File: src/rtl/bus_lane_arbiter.sv
// Round-robin arbiter for the shared 16-bit bus_driver datapath. Grants one requester
// at a time with its byte-lane enables, caps tenure length and inserts idle turnaround.
module bus_lane_arbiter #(
   parameter int NREQ     = 4,
   parameter int MAX_HOLD = 8,
   parameter int TURN_CYC = 1
) (
   input  logic              clk,
   input  logic              rst,
   input  logic [NREQ-1:0]   req,
   input  logic [2*NREQ-1:0] lanes,
   output logic [NREQ-1:0]   gnt,
   output logic [2:0]        owner,
   output logic              enh,
   output logic              enl,
   output logic              busy,
   output logic              timeout
);

   typedef enum logic [1:0] {IDLE, GRANT, TURN} state_t;

   state_t          state, state_d;
   logic [NREQ-1:0] gnt_d;
   logic [2:0]      owner_d, rr_ptr, rr_ptr_d, turn_cnt, turn_cnt_d;
   logic [7:0]      hold_cnt, hold_cnt_d;
   logic            enh_d, enl_d, busy_d, timeout_d;

   // Requester views padded to 8 entries so a 3-bit index always selects in range.
   logic [7:0] elig8, req8;
   logic [1:0] pair8 [8];

   for (genvar g = 0; g < 8; g++) begin : g_pad
      if (g < NREQ) begin : g_real
         assign req8[g]  = req[g];
         assign pair8[g] = lanes[2*g +: 2];
         assign elig8[g] = req[g] & (|lanes[2*g +: 2]);
      end else begin : g_none
         assign req8[g]  = 1'b0;
         assign pair8[g] = 2'b00;
         assign elig8[g] = 1'b0;
      end
   end

   logic       pick_vld, owner_req, at_max;
   logic [2:0] pick_idx, scan_idx;
   logic [1:0] pick_lanes;

   // First eligible requester at or after rr_ptr, wrapping modulo NREQ.
   always_comb begin
      pick_vld   = 1'b0;
      pick_idx   = 3'd0;
      pick_lanes = 2'b00;
      scan_idx   = 3'd0;
      for (int k = 0; k < NREQ; k++) begin
         scan_idx = 3'((int'(rr_ptr) + k) % NREQ);
         if (!pick_vld && elig8[scan_idx]) begin
            pick_vld   = 1'b1;
            pick_idx   = scan_idx;
            pick_lanes = pair8[scan_idx];
         end
      end
   end

   assign owner_req = req8[owner];
   assign at_max    = (hold_cnt == 8'(MAX_HOLD));

   always_comb begin
      // NOTE: every output of this block gets a default first, so no path leaves a
      // signal unassigned and no latch is inferred.
      state_d    = state;
      gnt_d      = gnt;
      owner_d    = owner;
      enh_d      = enh;
      enl_d      = enl;
      busy_d     = busy;
      timeout_d  = 1'b0;
      rr_ptr_d   = rr_ptr;
      hold_cnt_d = hold_cnt;
      turn_cnt_d = turn_cnt;
      case (state)
         IDLE: begin
            if (pick_vld) begin
               state_d      = GRANT;
               gnt_d        = {{(NREQ-1){1'b0}}, 1'b1} << pick_idx;
               owner_d      = pick_idx;
               {enh_d, enl_d} = pick_lanes;
               busy_d       = 1'b1;
               rr_ptr_d     = 3'((int'(pick_idx) + 1) % NREQ);
               hold_cnt_d   = 8'd1;
            end
         end
         GRANT: begin
            if (!owner_req || at_max) begin
               state_d    = TURN;
               gnt_d      = '0;
               enh_d      = 1'b0;
               enl_d      = 1'b0;
               busy_d     = 1'b0;
               // A voluntary release on the same cycle as the cap is not a timeout.
               timeout_d  = owner_req & at_max;
               turn_cnt_d = 3'd1;
            end else begin
               hold_cnt_d = (hold_cnt == 8'hFF) ? hold_cnt : hold_cnt + 8'd1;
            end
         end
         TURN: begin
            if (turn_cnt >= 3'(TURN_CYC)) state_d = IDLE;
            else                          turn_cnt_d = turn_cnt + 3'd1;
         end
         default: state_d = IDLE;
      endcase
   end

   always_ff @(posedge clk) begin
      // NOTE: state registers use non-blocking assignments so every flop samples
      // the pre-edge values regardless of statement order.
      if (rst) begin
         state    <= IDLE;
         gnt      <= '0;
         owner    <= 3'd0;
         enh      <= 1'b0;
         enl      <= 1'b0;
         busy     <= 1'b0;
         timeout  <= 1'b0;
         rr_ptr   <= 3'd0;
         hold_cnt <= 8'd0;
         turn_cnt <= 3'd0;
      end else begin
         state    <= state_d;
         gnt      <= gnt_d;
         owner    <= owner_d;
         enh      <= enh_d;
         enl      <= enl_d;
         busy     <= busy_d;
         timeout  <= timeout_d;
         rr_ptr   <= rr_ptr_d;
         hold_cnt <= hold_cnt_d;
         turn_cnt <= turn_cnt_d;
      end
   end

endmodule

File: config.mk
export PLATFORM = asap7
export DESIGN_NAME = bus_lane_arbiter
export DESIGN_NICKNAME = d
export VERILOG_FILES = /design/src/rtl/bus_lane_arbiter.sv
export SDC_FILE = /design/constraint.sdc
export NUM_CORES = 1
export LEC_CHECK = 0
export ABC_AREA = 1
export BUFFER_PORTS_ARGS = -buffer_cell BUFx2_ASAP7_75t_R
export CORE_ASPECT_RATIO = 2
export CORE_UTILIZATION = 45
export CORNER = WC
export CTS_CLUSTER_DIAMETER = 10
export DETAILED_ROUTE_END_ITERATION = 10
export PLACE_DENSITY = 0.66
export SLEW_MARGIN = 20
export SYNTH_ARGS = -nofsm -noshare
export SYNTH_HDL_FRONTEND = slang
export SYNTH_SLANG_ARGS = --single-unit
File: constraint.sdc
# times in ps, capacitances in fF
create_clock -name clk -period 620 [get_ports clk]
set_input_delay 155 -clock clk [delete_from_list [all_inputs] [get_ports clk]]
set_output_delay 155 -clock clk [all_outputs]
set_load 1 [all_outputs]
* After elaboration in Yosys (flattened, before gate mapping)
Cells that the tools add are included.
** Storage, ports and cells
- Input port bits :: 14
- Flip-flop bits (word level) :: 26
- Word-level logic and storage cells :: 130
- Output and inout bits :: 11
** Operators by class
- Equality and inequality tests :: 10
- $add $sub $neg :: 6
- Reduce and logical (&&, ||, !) cells :: 24
- Mux-type cells :: 55
- $lt $le $gt $ge :: 10
- Bitwise logic cells :: 14
- Shift-type cells :: 1
** Operators by type and width (number)
- two-way mux 2 bit :: 16
- binary-select mux 2 bit (select 3 bit) :: 4
- two-way mux 8 bit :: 3
- greater-or-equal comparator 4 bit, second input constant :: 4
- < comparator 3 x 4 -> 1 bit, second input constant :: 4
- one-hot mux 8 bit (2 select lines) :: 1
- two-way mux 3 bit :: 5
- OR reduction 2 bit :: 7
- two-way mux 1 bit :: 13
- binary-select mux 1 bit (select 3 bit) :: 4
- != test 2 bit, second input constant :: 6
- inverter 3 -> 4 bit :: 3
- AND reduction 3 bit :: 3
- adder 8 x 1 -> 8 bit, second input constant :: 1
- == test 8 x 4 -> 1 bit, second input constant :: 1
- == test 8 bit, second input constant :: 1
- two-way mux 4 bit :: 2
- one-hot mux 4 bit (2 select lines) :: 1
- one-hot mux 1 bit (2 select lines) :: 3
- one-hot mux 2 bit (3 select lines) :: 1
- one-hot mux 3 bit (2 select lines) :: 1
- bitwise AND 1 bit :: 5
- adder 2 x 1 -> 2 bit, second input constant :: 2
- adder 2 bit, second input constant :: 2
- 18 further kinds :: 27

* Longest topological paths before layout
Gate-level depths: netlist of the first run.
- Depth after elaboration :: 17
- Gate-level depth with buffers :: 12
- Gate-level depth less buffers :: 11

* Worst setup path before layout of the first run
No wires, ideal clock.
- Kind :: input to register
- From :: in req[0]
- To :: reg owner[1]
- Setup time :: 28.4 ps
- Data arrival time :: 485.3 ps
- Cell stages on the path :: 11
- Slack :: 106.3 ps
- Buffers on the path :: 1
- Data required time :: 591.6 ps
- Path through :: INVx1 OAI21x1 NAND2x1 NAND2x1 INVx1 NAND2x1 NAND3x1 BUFx3 INVx3 OA21x2 OA21x2
** Between the ends
- Cells in the longest elaborated chain, start to end :: 14
- Elaborated cells between the ends (all ways) :: 24
- Classes of those cells :: mux (16); bitwise (1); reduce/logical (7)
** RTL lines
- start: declaration :: line 10 : input logic [NREQ-1:0] req,
- bitwise AND 1 bit * :: line 36 : assign elig8[g] = req[g] & (|lanes[2*g +: 2]);
- binary-select mux 1 bit (select 2 bit) :: line 56 : if (!pick_vld && elig8[scan_idx]) begin
- two-way mux 1 bit (not written as such) :: line 56
- two-way mux 1 bit :: line 56
- zero test 1 bit :: line 56
- logical AND 1 bit :: line 56
- two-way mux 1 bit :: line 56
- zero test 1 bit :: line 56
- logical AND 1 bit :: line 56
- two-way mux 1 bit :: line 56
- zero test 1 bit :: line 56
- logical AND 1 bit :: line 56
- two-way mux 1 bit :: line 56
- AND reduction 2 bit (no line)
- end signal: assignment :: line 131 : owner <= owner_d;
- end: declaration :: line 13 : output logic [2:0] owner,
Mark *: on every way between the ends. The rest lies on a longest branch, timed or not. The select of a mux whose other input is x is not followed.
A chain may end at the register's enable or synchronous reset.

* Worst setup path after layout of the first run
- From :: reg rr_ptr[0]
- To :: reg gnt[0]
** Between the ends
- Cells in the longest elaborated chain, start to end :: 16
- Elaborated cells between the ends (all ways) :: 36
- Classes of those cells :: add/sub (3); eq/ne (1); shift (1); mux (18); bitwise (3); reduce/logical (10)
** RTL lines
- start: declaration :: line 24 : logic [2:0] owner_d, rr_ptr, rr_ptr_d, turn_cnt, turn_cnt_d;
- start signal: assignment :: line 136 : rr_ptr <= rr_ptr_d;
- adder 2 x 1 -> 2 bit :: line 55 : scan_idx = 3'((int'(rr_ptr) + k) % NREQ);
- OR reduction 2 bit (no line)
- bitwise AND 1 bit (no line)
- binary-select mux 1 bit (select 3 bit) :: line 56
- two-way mux 1 bit (not written as such) :: line 56
- logical AND 1 bit :: line 56
- two-way mux 1 bit :: line 56
- zero test 1 bit :: line 56
- logical AND 1 bit :: line 56
- two-way mux 1 bit :: line 56
- zero test 1 bit :: line 56
- logical AND 1 bit :: line 56
- two-way mux 3 bit :: line 56
- << shifter 1 x 3 -> 4 bit :: line 84 : gnt_d = {{(NREQ-1){1'b0}}, 1'b1} << pick_idx;
- two-way mux 4 bit :: line 82 : if (pick_vld) begin
- one-hot mux 4 bit (2 select lines) :: line 80 : case (state)
- end signal: assignment :: line 130 : gnt <= gnt_d;
- end: declaration :: line 12 : output logic [NREQ-1:0] gnt,
Parallel ways exist; a longest one is shown, timed or not. The select of a mux whose other input is x is not followed.

==> results.sh, run 1 <==
export IMPL_yosys_most_used_dff="DFFHQNx1"
export IMPL_cp_start_kind="flip-flop"
export IMPL_cts_resized=0
export IMPL_start_util=0.459
export IMPL_fill_cells=408
export IMPL_multi_input_area_um2=19.7
export IMPL_crit_required_ps=676
export IMPL_synth_largest_area_cell="DFFHQNx1"
export IMPL_rsz0062_at_grt="false"
export IMPL_grtUsagem4=0.00849
export IMPL_fin_crit_sh=0.907
export IMPL_rows=42
export IMPL_path_clk_slew_ps=42
export IMPL_clockBufferDepth=2
export IMPL_criticalPathCategory="reg -> reg"
export IMPL_period_needed_ps=563
export IMPL_grt_pass1_wl_um=998
export IMPL_grt_max_degree=20
export IMPL_crit_chain="BUFx3, OAI21x1, NAND2x1, NAND2x1, INVx1, NAND2x1, NAND3x1, BUFx2, AND2x4, NAND2x1, AOI21x1"
export IMPL_max_freq_mhz=1780
export IMPL_grt_overflow_total=0
export IMPL_power_static_leakage_nw=373
export IMPL_ff_latch_area_um2=7.29
export IMPL_power_per_cell_area_mw_per_mm2=8020
export IMPL_crit_top_cell="NAND2x1"
export IMPL_final_nets=304
export IMPL_grt_use_m3=0.203
export IMPL_core_um2=64.9
export IMPL_netlist_area_um2=29.8
export IMPL_ir_drop_v=0.00534
export IMPL_cts_hold_buf=0
export IMPL_wl_per_cell_um=1.57
export IMPL_post_drt_via_cell_ratio=5.57
export IMPL_busiest_layer="M3"
export IMPL_area_growth_pct=14.8
export IMPL_setup_viol=0
export IMPL_first_pass_iters=3
export IMPL_vias=2076
export IMPL_die_w_um=7.76
export IMPL_cp_slowest_stage_delay_ps=125
export IMPL_grt_pass1_vias=2210
export IMPL_m2_usage=0.118
export IMPL_yosysMostFrequentCell="INVx1"
export IMPL_yosysTopAreaCellShare=0.244
export IMPL_clock_skew_ps=4.30
export IMPL_cts_setup_buffers=0
export IMPL_dp_hpwl_um=506
export IMPL_postRouteAntennaNets=0
export IMPL_cts_buffers=3
export IMPL_relSlewSlack=0.465
export IMPL_status="finished clean"
export IMPL_drv_cap=0
export IMPL_synthCells=266
export IMPL_crit_fanout=12
export IMPL_h_tree_depth=1
export IMPL_maxSlewViolCount=0
export IMPL_diodes=0
export IMPL_tritoncts="built"
export IMPL_setup_tns_ps=0
export IMPL_hp_class="reg -> reg"
export IMPL_track_usage=0.0771
export IMPL_drt_iter0_drc=33
export IMPL_drive_gt1_frac=0.253
export IMPL_arrival_ps=618
export IMPL_synthTopCellsByCount="INVx1, NAND2x1, AOI21x1"
export IMPL_die_area_um2=105
export IMPL_fp_dieH_um=13.5
export IMPL_end_kind="flip-flop"
export IMPL_synth_seq_area_share=0.244
export IMPL_ios=25
export IMPL_ys_seq_elements=25
export IMPL_cts_root_buffer="BUFx4"
export IMPL_ys_types=29
export IMPL_drc=0
export IMPL_fin_cells=373
export IMPL_cp_slowest_cell="DFFHQNx1"
export IMPL_dpl_cell_count=369
export IMPL_yosys_top_cells_area="DFFHQNx1, AOI21x1, OAI21x1"
export IMPL_insertion_delay_ps=79
export IMPL_drt_wl_total_um=586
export IMPL_syn_avg_cell_area_um2=0.112
export IMPL_hold_viol_final=0
export IMPL_synth_async_sr_flop_share=0
export IMPL_numClockSinks=25
export IMPL_yosys_warnings=1
export IMPL_worstMarginPinSlew_ps=171
export IMPL_io_buffer_count=23
export IMPL_syn_num_nets=280
export IMPL_place_gp_congestion=0.540
[layout by cell type (no fill, tap or decap), drive strengths merged]
master  count
OAI22       2
AND2       22
OR5         1
XOR2        5
AOI22       1
INV        42
NAND2      34
AO21       18
OR3         2
NOR3        1
OA21        5
NOR2       29
AOI211      1
NAND3       3
OAI21      27
AND3        5
AND4        2
DFFHQN     25
AOI21      30
OR4         1
TIELO       1
BUF        32
[cell type report]
cell class,instances,share of cell area
repair buffers,28,0.0601
tie cells,1,0.00128
inverters,42,0.0579
clock buffers,4,0.0217
well taps,84,0.0716
multi-input cells,189,0.575
flip-flops and latches,25,0.213
[critical path, delay by kind of cell, from the launching register on]
kind | cells | cell delay [ps]
AO/OA/AOI/OAI | 2 | 50
buffers and inverters | 3 | 167
flip-flops | 1 | 125
AND/OR/NAND/NOR | 6 | 193
[kinds of logic after synthesis]
kind of cell | Yosys count | synth area share
compound gates | 84 | 0.313
xor+xnor | 5 | 0.0269
buf+inv | 51 | 0.0944
flops | 25 | 0.244
other cells | 1 | 0.00147
simple gates | 100 | 0.319
[state kept, by name, summed over array words and instances, names as in the netlist]
| signal | count |
|---|---|
| turn_cnt | 3 |
| rr_ptr | 2 |
| busy | 1 |
| enl | 1 |
| hold_cnt | 8 |
| gnt | 4 |
| enh | 1 |
| owner | 2 |
| state | 2 |
| timeout | 1 |
[worst paths after layout]
path,startpoint,to,slack (ps),depth (start not counted)
worst max-delay path,rr_ptr[0],gnt[0],57,11
worst min-delay path,turn_cnt[0],turn_cnt[0],79,1
worst max register to register,rr_ptr[0],gnt[0],57,11
worst min register to register,turn_cnt[0],turn_cnt[0],79,1
[per-stage QoR]
stage	utilization	hold slack, ps	cell area (um^2)	power [mW]	setup WS [ps]
floorplan	-	76.4	29.8	0.223	106
global placement	0.516	79.6	33.5	0.246	35.5
detailed placement	0.516	80.7	33.5	0.246	28.9
CTS	0.527	80.6	34.2	0.277	55.9
global route	0.527	81.7	34.2	0.288	30.9
finish	0.527	79.1	34.2	0.275	57.5
[metal layers]
layer	part of all wire	routed length, um
M5	0.055	32
M2	0.27	159
M3	0.65	380
M7	0	0
M6	0	0
M4	0.024	14
[power breakdown]
group	internal, mW	switching [mW]	total, mW	leakage (nW)
registers	0.0527	0.00652	0.0592	66.9
logic	0.0666	0.117	0.184	291
clock network	0.0195	0.0121	0.0317	14.9
total	0.139	0.135	0.275	373
(Power assumes the default switching activity.)
==> run 2, diff against run 1 <==
--- a/config.mk
+++ b/config.mk
@@ -13,6 +13,7 @@
 export CTS_CLUSTER_DIAMETER = 10
 export DETAILED_ROUTE_END_ITERATION = 10
 export PLACE_DENSITY = 0.66
+export REMOVE_ABC_BUFFERS = 1
 export SLEW_MARGIN = 20
 export SYNTH_ARGS = -nofsm -noshare
 export SYNTH_HDL_FRONTEND = slang
==> run 2 against run 1 <==
Cell count unchanged. Register-to-register slack got worse by 22 ps. Die area unchanged. Combinational power hardly changed. Flip-flop and latch count stayed put. Design area shrank 0.72%. Utilization decreased by 0.38 points. Sequential share of layout area rose by 0.16 points. Sequential power is essentially flat. Via count increased by 0.34%. Global-route usage fell by 0.45 points. Wire length down 1.5%. Critical endpoint is now enl. Largest cell class unchanged. Highest routed layer unchanged.
==> results.sh, run 2 (synthesis results as in run 1) <==
export IMPL_status="finished clean"
export IMPL_dr_wl_m3_um=369
export IMPL_relSlewSlack=0.467
export IMPL_crit_required_ps=675
export IMPL_cts_setup_buffers=0
export IMPL_regMostFlops="hold_cnt"
export IMPL_power_static_leakage_nw=367
export IMPL_dpl_cell_area_um2=33.5
export IMPL_tritoncts="built"
export IMPL_vias=2083
export IMPL_largest_reg_flops=8
export IMPL_drt_wl_total_um=577
export IMPL_grt_pass1_wl_um=946
export IMPL_insertion_delay_ps=78
export IMPL_multi_input_area_um2=19.7
export IMPL_arrival_ps=640
export IMPL_wl_per_cell_um=1.55
export IMPL_grt_pass1_vias=2133
export IMPL_ff_latch_area_um2=7.29
export IMPL_start_util=0.459
export IMPL_wl_m2_um=169
export IMPL_die_area_um2=105
export IMPL_holdWs_ps=80.1
export IMPL_dp_hpwl_um=498
export IMPL_core_um2=64.9
export IMPL_criticalPathCategory="reg -> reg"
export IMPL_cts_root_buffer="BUFx4"
export IMPL_area_growth_pct=14.0
export IMPL_fill_cells=398
export IMPL_crit_fanout=9
export IMPL_finalPower_mw=0.266
export IMPL_fin_ws_ps=35.3
export IMPL_diodes=0
export IMPL_hold_viol_final=0
export IMPL_power_per_cell_area_mw_per_mm2=7820
export IMPL_setup_viol=0
export IMPL_cp_slowest_stage_delay_ps=128
export IMPL_max_freq_mhz=1710
export IMPL_post_drt_via_cell_ratio=5.58
export IMPL_end_kind="flip-flop"
export IMPL_wl_m4_um=14
export IMPL_cts_resized=0
export IMPL_drv_cap=0
export IMPL_ir_drop_v=0.00421
export IMPL_rows=42
export IMPL_drive_gt1_frac=0.253
export IMPL_worstMarginPinSlew_ps=171
export IMPL_path_buf_inv=3
export IMPL_critPathTopFamily="simple AND/OR/NAND/NOR gates"
export IMPL_fin_crit_sh=0.943
export IMPL_cts_buffers=3
export IMPL_hp_class="reg -> reg"
export IMPL_drt_iter0_drc=12
export IMPL_cp_start_kind="flip-flop"
export IMPL_clockBufferDepth=2
export IMPL_path_clk_slew_ps=40
export IMPL_place_gp_congestion=0.545
export IMPL_crit_chain="BUFx2, OAI21x1, NAND2x1, NAND2x1, INVx1, NAND2x1, NAND3x1, BUFx2, AND2x4, NAND2x1, AOI21x1"
export IMPL_numClockSinks=25
export IMPL_die_w_um=7.76
export IMPL_cts_hold_buf=0
export IMPL_maxSlewViolCount=0
export IMPL_top_layer="M5"
export IMPL_cp_slowest_cell="DFFHQNx1"
export IMPL_drc=0
export IMPL_top_regs="hold_cnt (8), gnt (4), turn_cnt (3)"
export IMPL_crit_top_cell="NAND2x1"
export IMPL_pre_cts_ws_ps=29.4
export IMPL_io_buffer_count=23
export IMPL_clock_skew_ps=4.21
export IMPL_design_area_um2=34.0
export IMPL_ios=25
export IMPL_fp_dieH_um=13.5
export IMPL_first_pass_iters=2
export IMPL_final_common_cell="INVx1"
export IMPL_final_nets=304
export IMPL_track_usage=0.0725
export IMPL_grt_overflow_total=0
export IMPL_postRouteAntennaNets=0
export IMPL_grt_max_degree=20
export IMPL_rsz0062_at_grt="false"
export IMPL_layout_common_cells="INVx1, NAND2x1, AOI21x1, BUFx2, OAI21x1"
export IMPL_h_tree_depth=1
export IMPL_period_needed_ps=585
[run 2: cell types whose count changed in the layout (fill, tap and decap cells not counted)]
cell	delta
BUFx10	+1
BUFx2	+1
BUFx24	-1
BUFx3	-1
[run 2: path summary, 6_finish.rpt]
check | from | to | slack (ps) | depth (start not counted)
hold / removal | turn_cnt[0] | turn_cnt[0] | 80 | 1
setup reg to reg | rr_ptr[0] | enl | 35 | 11
setup / recovery | rr_ptr[0] | enl | 35 | 11
hold reg to reg | turn_cnt[0] | turn_cnt[0] | 80 | 1
[run 2: report_power, final]
part	switching [mW]	leakage, nW	internal (mW)	total [mW]
registers	0.00673	66.9	0.0527	0.0595
logic	0.116	291	0.0664	0.183
clock network	0.0114	9.19	0.0121	0.0236
[run 2: area by class of cell]
type	count	share of cell area
clock buffers	4	0.0150
tie cells	1	0.00129
well taps	84	0.0721
flip-flops and latches	25	0.215
repair buffers	28	0.0601
multi-input cells	189	0.579
inverters	42	0.0583
[run 2: through the flow]
step / instances / util / setup TNS [ps]
final: 373 / 0.524 / 0
after global routing: 373 / 0.524 / 0
after CTS: 373 / 0.524 / 0
after detailed placement: 369 / 0.516 / 0
after global placement: 369 / 0.516 / 0
after floorplan: 257 / - / -27.4
[run 2: metal layers]
layer,global-route usage,vias to the layer above
M1,-,898
M2,0.110,1115
M3,0.193,50
M4,0.00808,20
M5,0.0310,0
M6,0,0
M7,0,-
==> run 3, diff against run 2 <==
==> constraint.sdc (replaced) <==
# times in ps, capacitances in fF
create_clock -name clk -period 620 [get_ports clk]
set_input_delay 124 -clock clk [delete_from_list [all_inputs] [get_ports clk]]
set_output_delay 124 -clock clk [all_outputs]
set_load 1 [all_outputs]
==> run 3 against run 2 <==
Clock power increased by 36%. First-iteration DRC count stayed put. Non-clock buffer count increased by 1. Register-to-register slack better by 8 ps. Total power increased by 3.7%. Utilization rose by 0.47 points.
==> results.sh, run 3 (synthesis results as in run 1) <==
export IMPL_cts_buffers=3
export IMPL_cts_resized=0
export IMPL_pre_cts_ws_ps=50.9
export IMPL_cts_hold_buf=0
export IMPL_wl_per_cell_um=1.56
export IMPL_final_common_cell="INVx1"
export IMPL_grt_max_degree=20
export IMPL_setup_viol=0
export IMPL_clockBufferDepth=2
export IMPL_fill_cells=403
export IMPL_largest_reg_flops=8
export IMPL_criticalPathCategory="reg -> reg"
export IMPL_cts_root_buffer="BUFx4"
export IMPL_max_freq_mhz=1730
export IMPL_power_static_leakage_nw=374
export IMPL_cts_setup_buffers=0
export IMPL_worstMarginPinSlew_ps=172
export IMPL_drive_gt1_frac=0.255
export IMPL_numClockSinks=25
export IMPL_cp_slowest_stage_delay_ps=135
export IMPL_grt_pass1_vias=2197
export IMPL_ir_drop_v=0.00482
export IMPL_relSlewSlack=0.462
export IMPL_drc=0
export IMPL_area_growth_pct=15.0
export IMPL_final_nets=305
export IMPL_top_regs="hold_cnt (8), gnt (4), turn_cnt (3)"
export IMPL_end_kind="flip-flop"
export IMPL_power_per_cell_area_mw_per_mm2=8040
export IMPL_fin_crit_sh=0.930
export IMPL_die_area_um2=105
export IMPL_vias=2103
export IMPL_drv_cap=0
export IMPL_ios=25
export IMPL_core_um2=64.9
export IMPL_drt_iter0_drc=12
export IMPL_grt_overflow_total=0
export IMPL_maxSlewViolCount=0
export IMPL_hp_class="reg -> reg"
export IMPL_crit_required_ps=681
export IMPL_tritoncts="built"
export IMPL_critPathTopFamily="buffers and inverters"
export IMPL_track_usage=0.0748
export IMPL_path_buf_inv=4
export IMPL_layout_common_cells="INVx1, NAND2x1, AOI21x1, BUFx2, OAI21x1"
export IMPL_holdWs_ps=79.2
export IMPL_crit_fanout=14
export IMPL_fp_dieH_um=13.5
export IMPL_start_util=0.459
export IMPL_crit_top_cell="NAND2x1"
export IMPL_crit_chain="INVx3, OAI21x1, NAND2x1, NAND2x1, INVx1, NAND2x1, NAND3x1, BUFx2, INVx3, OA21x2, OA21x2"
export IMPL_insertion_delay_ps=80
export IMPL_setup_tns_ps=0
export IMPL_cp_slowest_cell="DFFHQNx1"
export IMPL_place_gp_congestion=0.560
export IMPL_arrival_ps=638
export IMPL_status="finished clean"
export IMPL_die_w_um=7.76
export IMPL_dp_hpwl_um=508
export IMPL_regMostFlops="hold_cnt"
export IMPL_rsz0062_at_grt="false"
export IMPL_h_tree_depth=1
export IMPL_period_needed_ps=577
export IMPL_first_pass_iters=2
export IMPL_ff_latch_area_um2=7.29
export IMPL_path_clk_slew_ps=43
export IMPL_hold_viol_final=0
export IMPL_rows=42
export IMPL_postRouteAntennaNets=0
export IMPL_finalPower_mw=0.276
export IMPL_diodes=0
export IMPL_io_buffer_count=23
export IMPL_clock_skew_ps=4.47
export IMPL_drt_wl_total_um=584
export IMPL_cp_start_kind="flip-flop"
export IMPL_grt_pass1_wl_um=973
export IMPL_fin_ws_ps=43.4
export IMPL_final_util=0.528
export IMPL_multi_input_area_um2=19.7
export IMPL_post_drt_via_cell_ratio=5.62
## run 3: cell count changes in the layout (fill, tap and decap cells not counted), sizes merged
cell and change:
BUF +1
## run 3: worst paths after layout
kind / start / end / slack, ps / cells after the start
worst min register to register: turn_cnt[0] / turn_cnt[0] / 79 / 1
worst min-delay path: turn_cnt[0] / turn_cnt[0] / 79 / 1
worst max-delay path: rr_ptr[0] / owner[1] / 43 / 11
worst max register to register: rr_ptr[0] / owner[1] / 43 / 11
## run 3: layout make-up
class / instances / area share
tap: 84 / 0.0714
timing repair buffer: 29 / 0.0616
clock buffer: 4 / 0.0217
multi-input combinational: 189 / 0.574
tie: 1 / 0.00128
sequential: 25 / 0.213
inverter: 42 / 0.0578
## run 3: per-stage QoR
stage               instances  cell area (um^2)
finish                    374              34.3
CTS                       374              34.3
floorplan                 257              29.0
global placement          370              33.5
detailed placement        370              33.5
global route              374              34.3
## run 3: power breakdown
part | internal, mW | switching (mW)
Clock | 0.0195 | 0.0124
Sequential | 0.0527 | 0.00764
Combinational | 0.0670 | 0.116
Total | 0.139 | 0.136
## run 3: routing by layer
layer | share of wire | global-route usage | up-vias | wire length [um]
M3 | 0.65 | 0.202 | 46 | 380
M4 | 0.027 | 0.0109 | 18 | 16
M7 | 0 | 0 | - | 0
M6 | 0 | 0 | 0 | 0
M1 | - | - | 900 | -
M2 | 0.28 | 0.111 | 1139 | 164
M5 | 0.038 | 0.0278 | 0 | 22
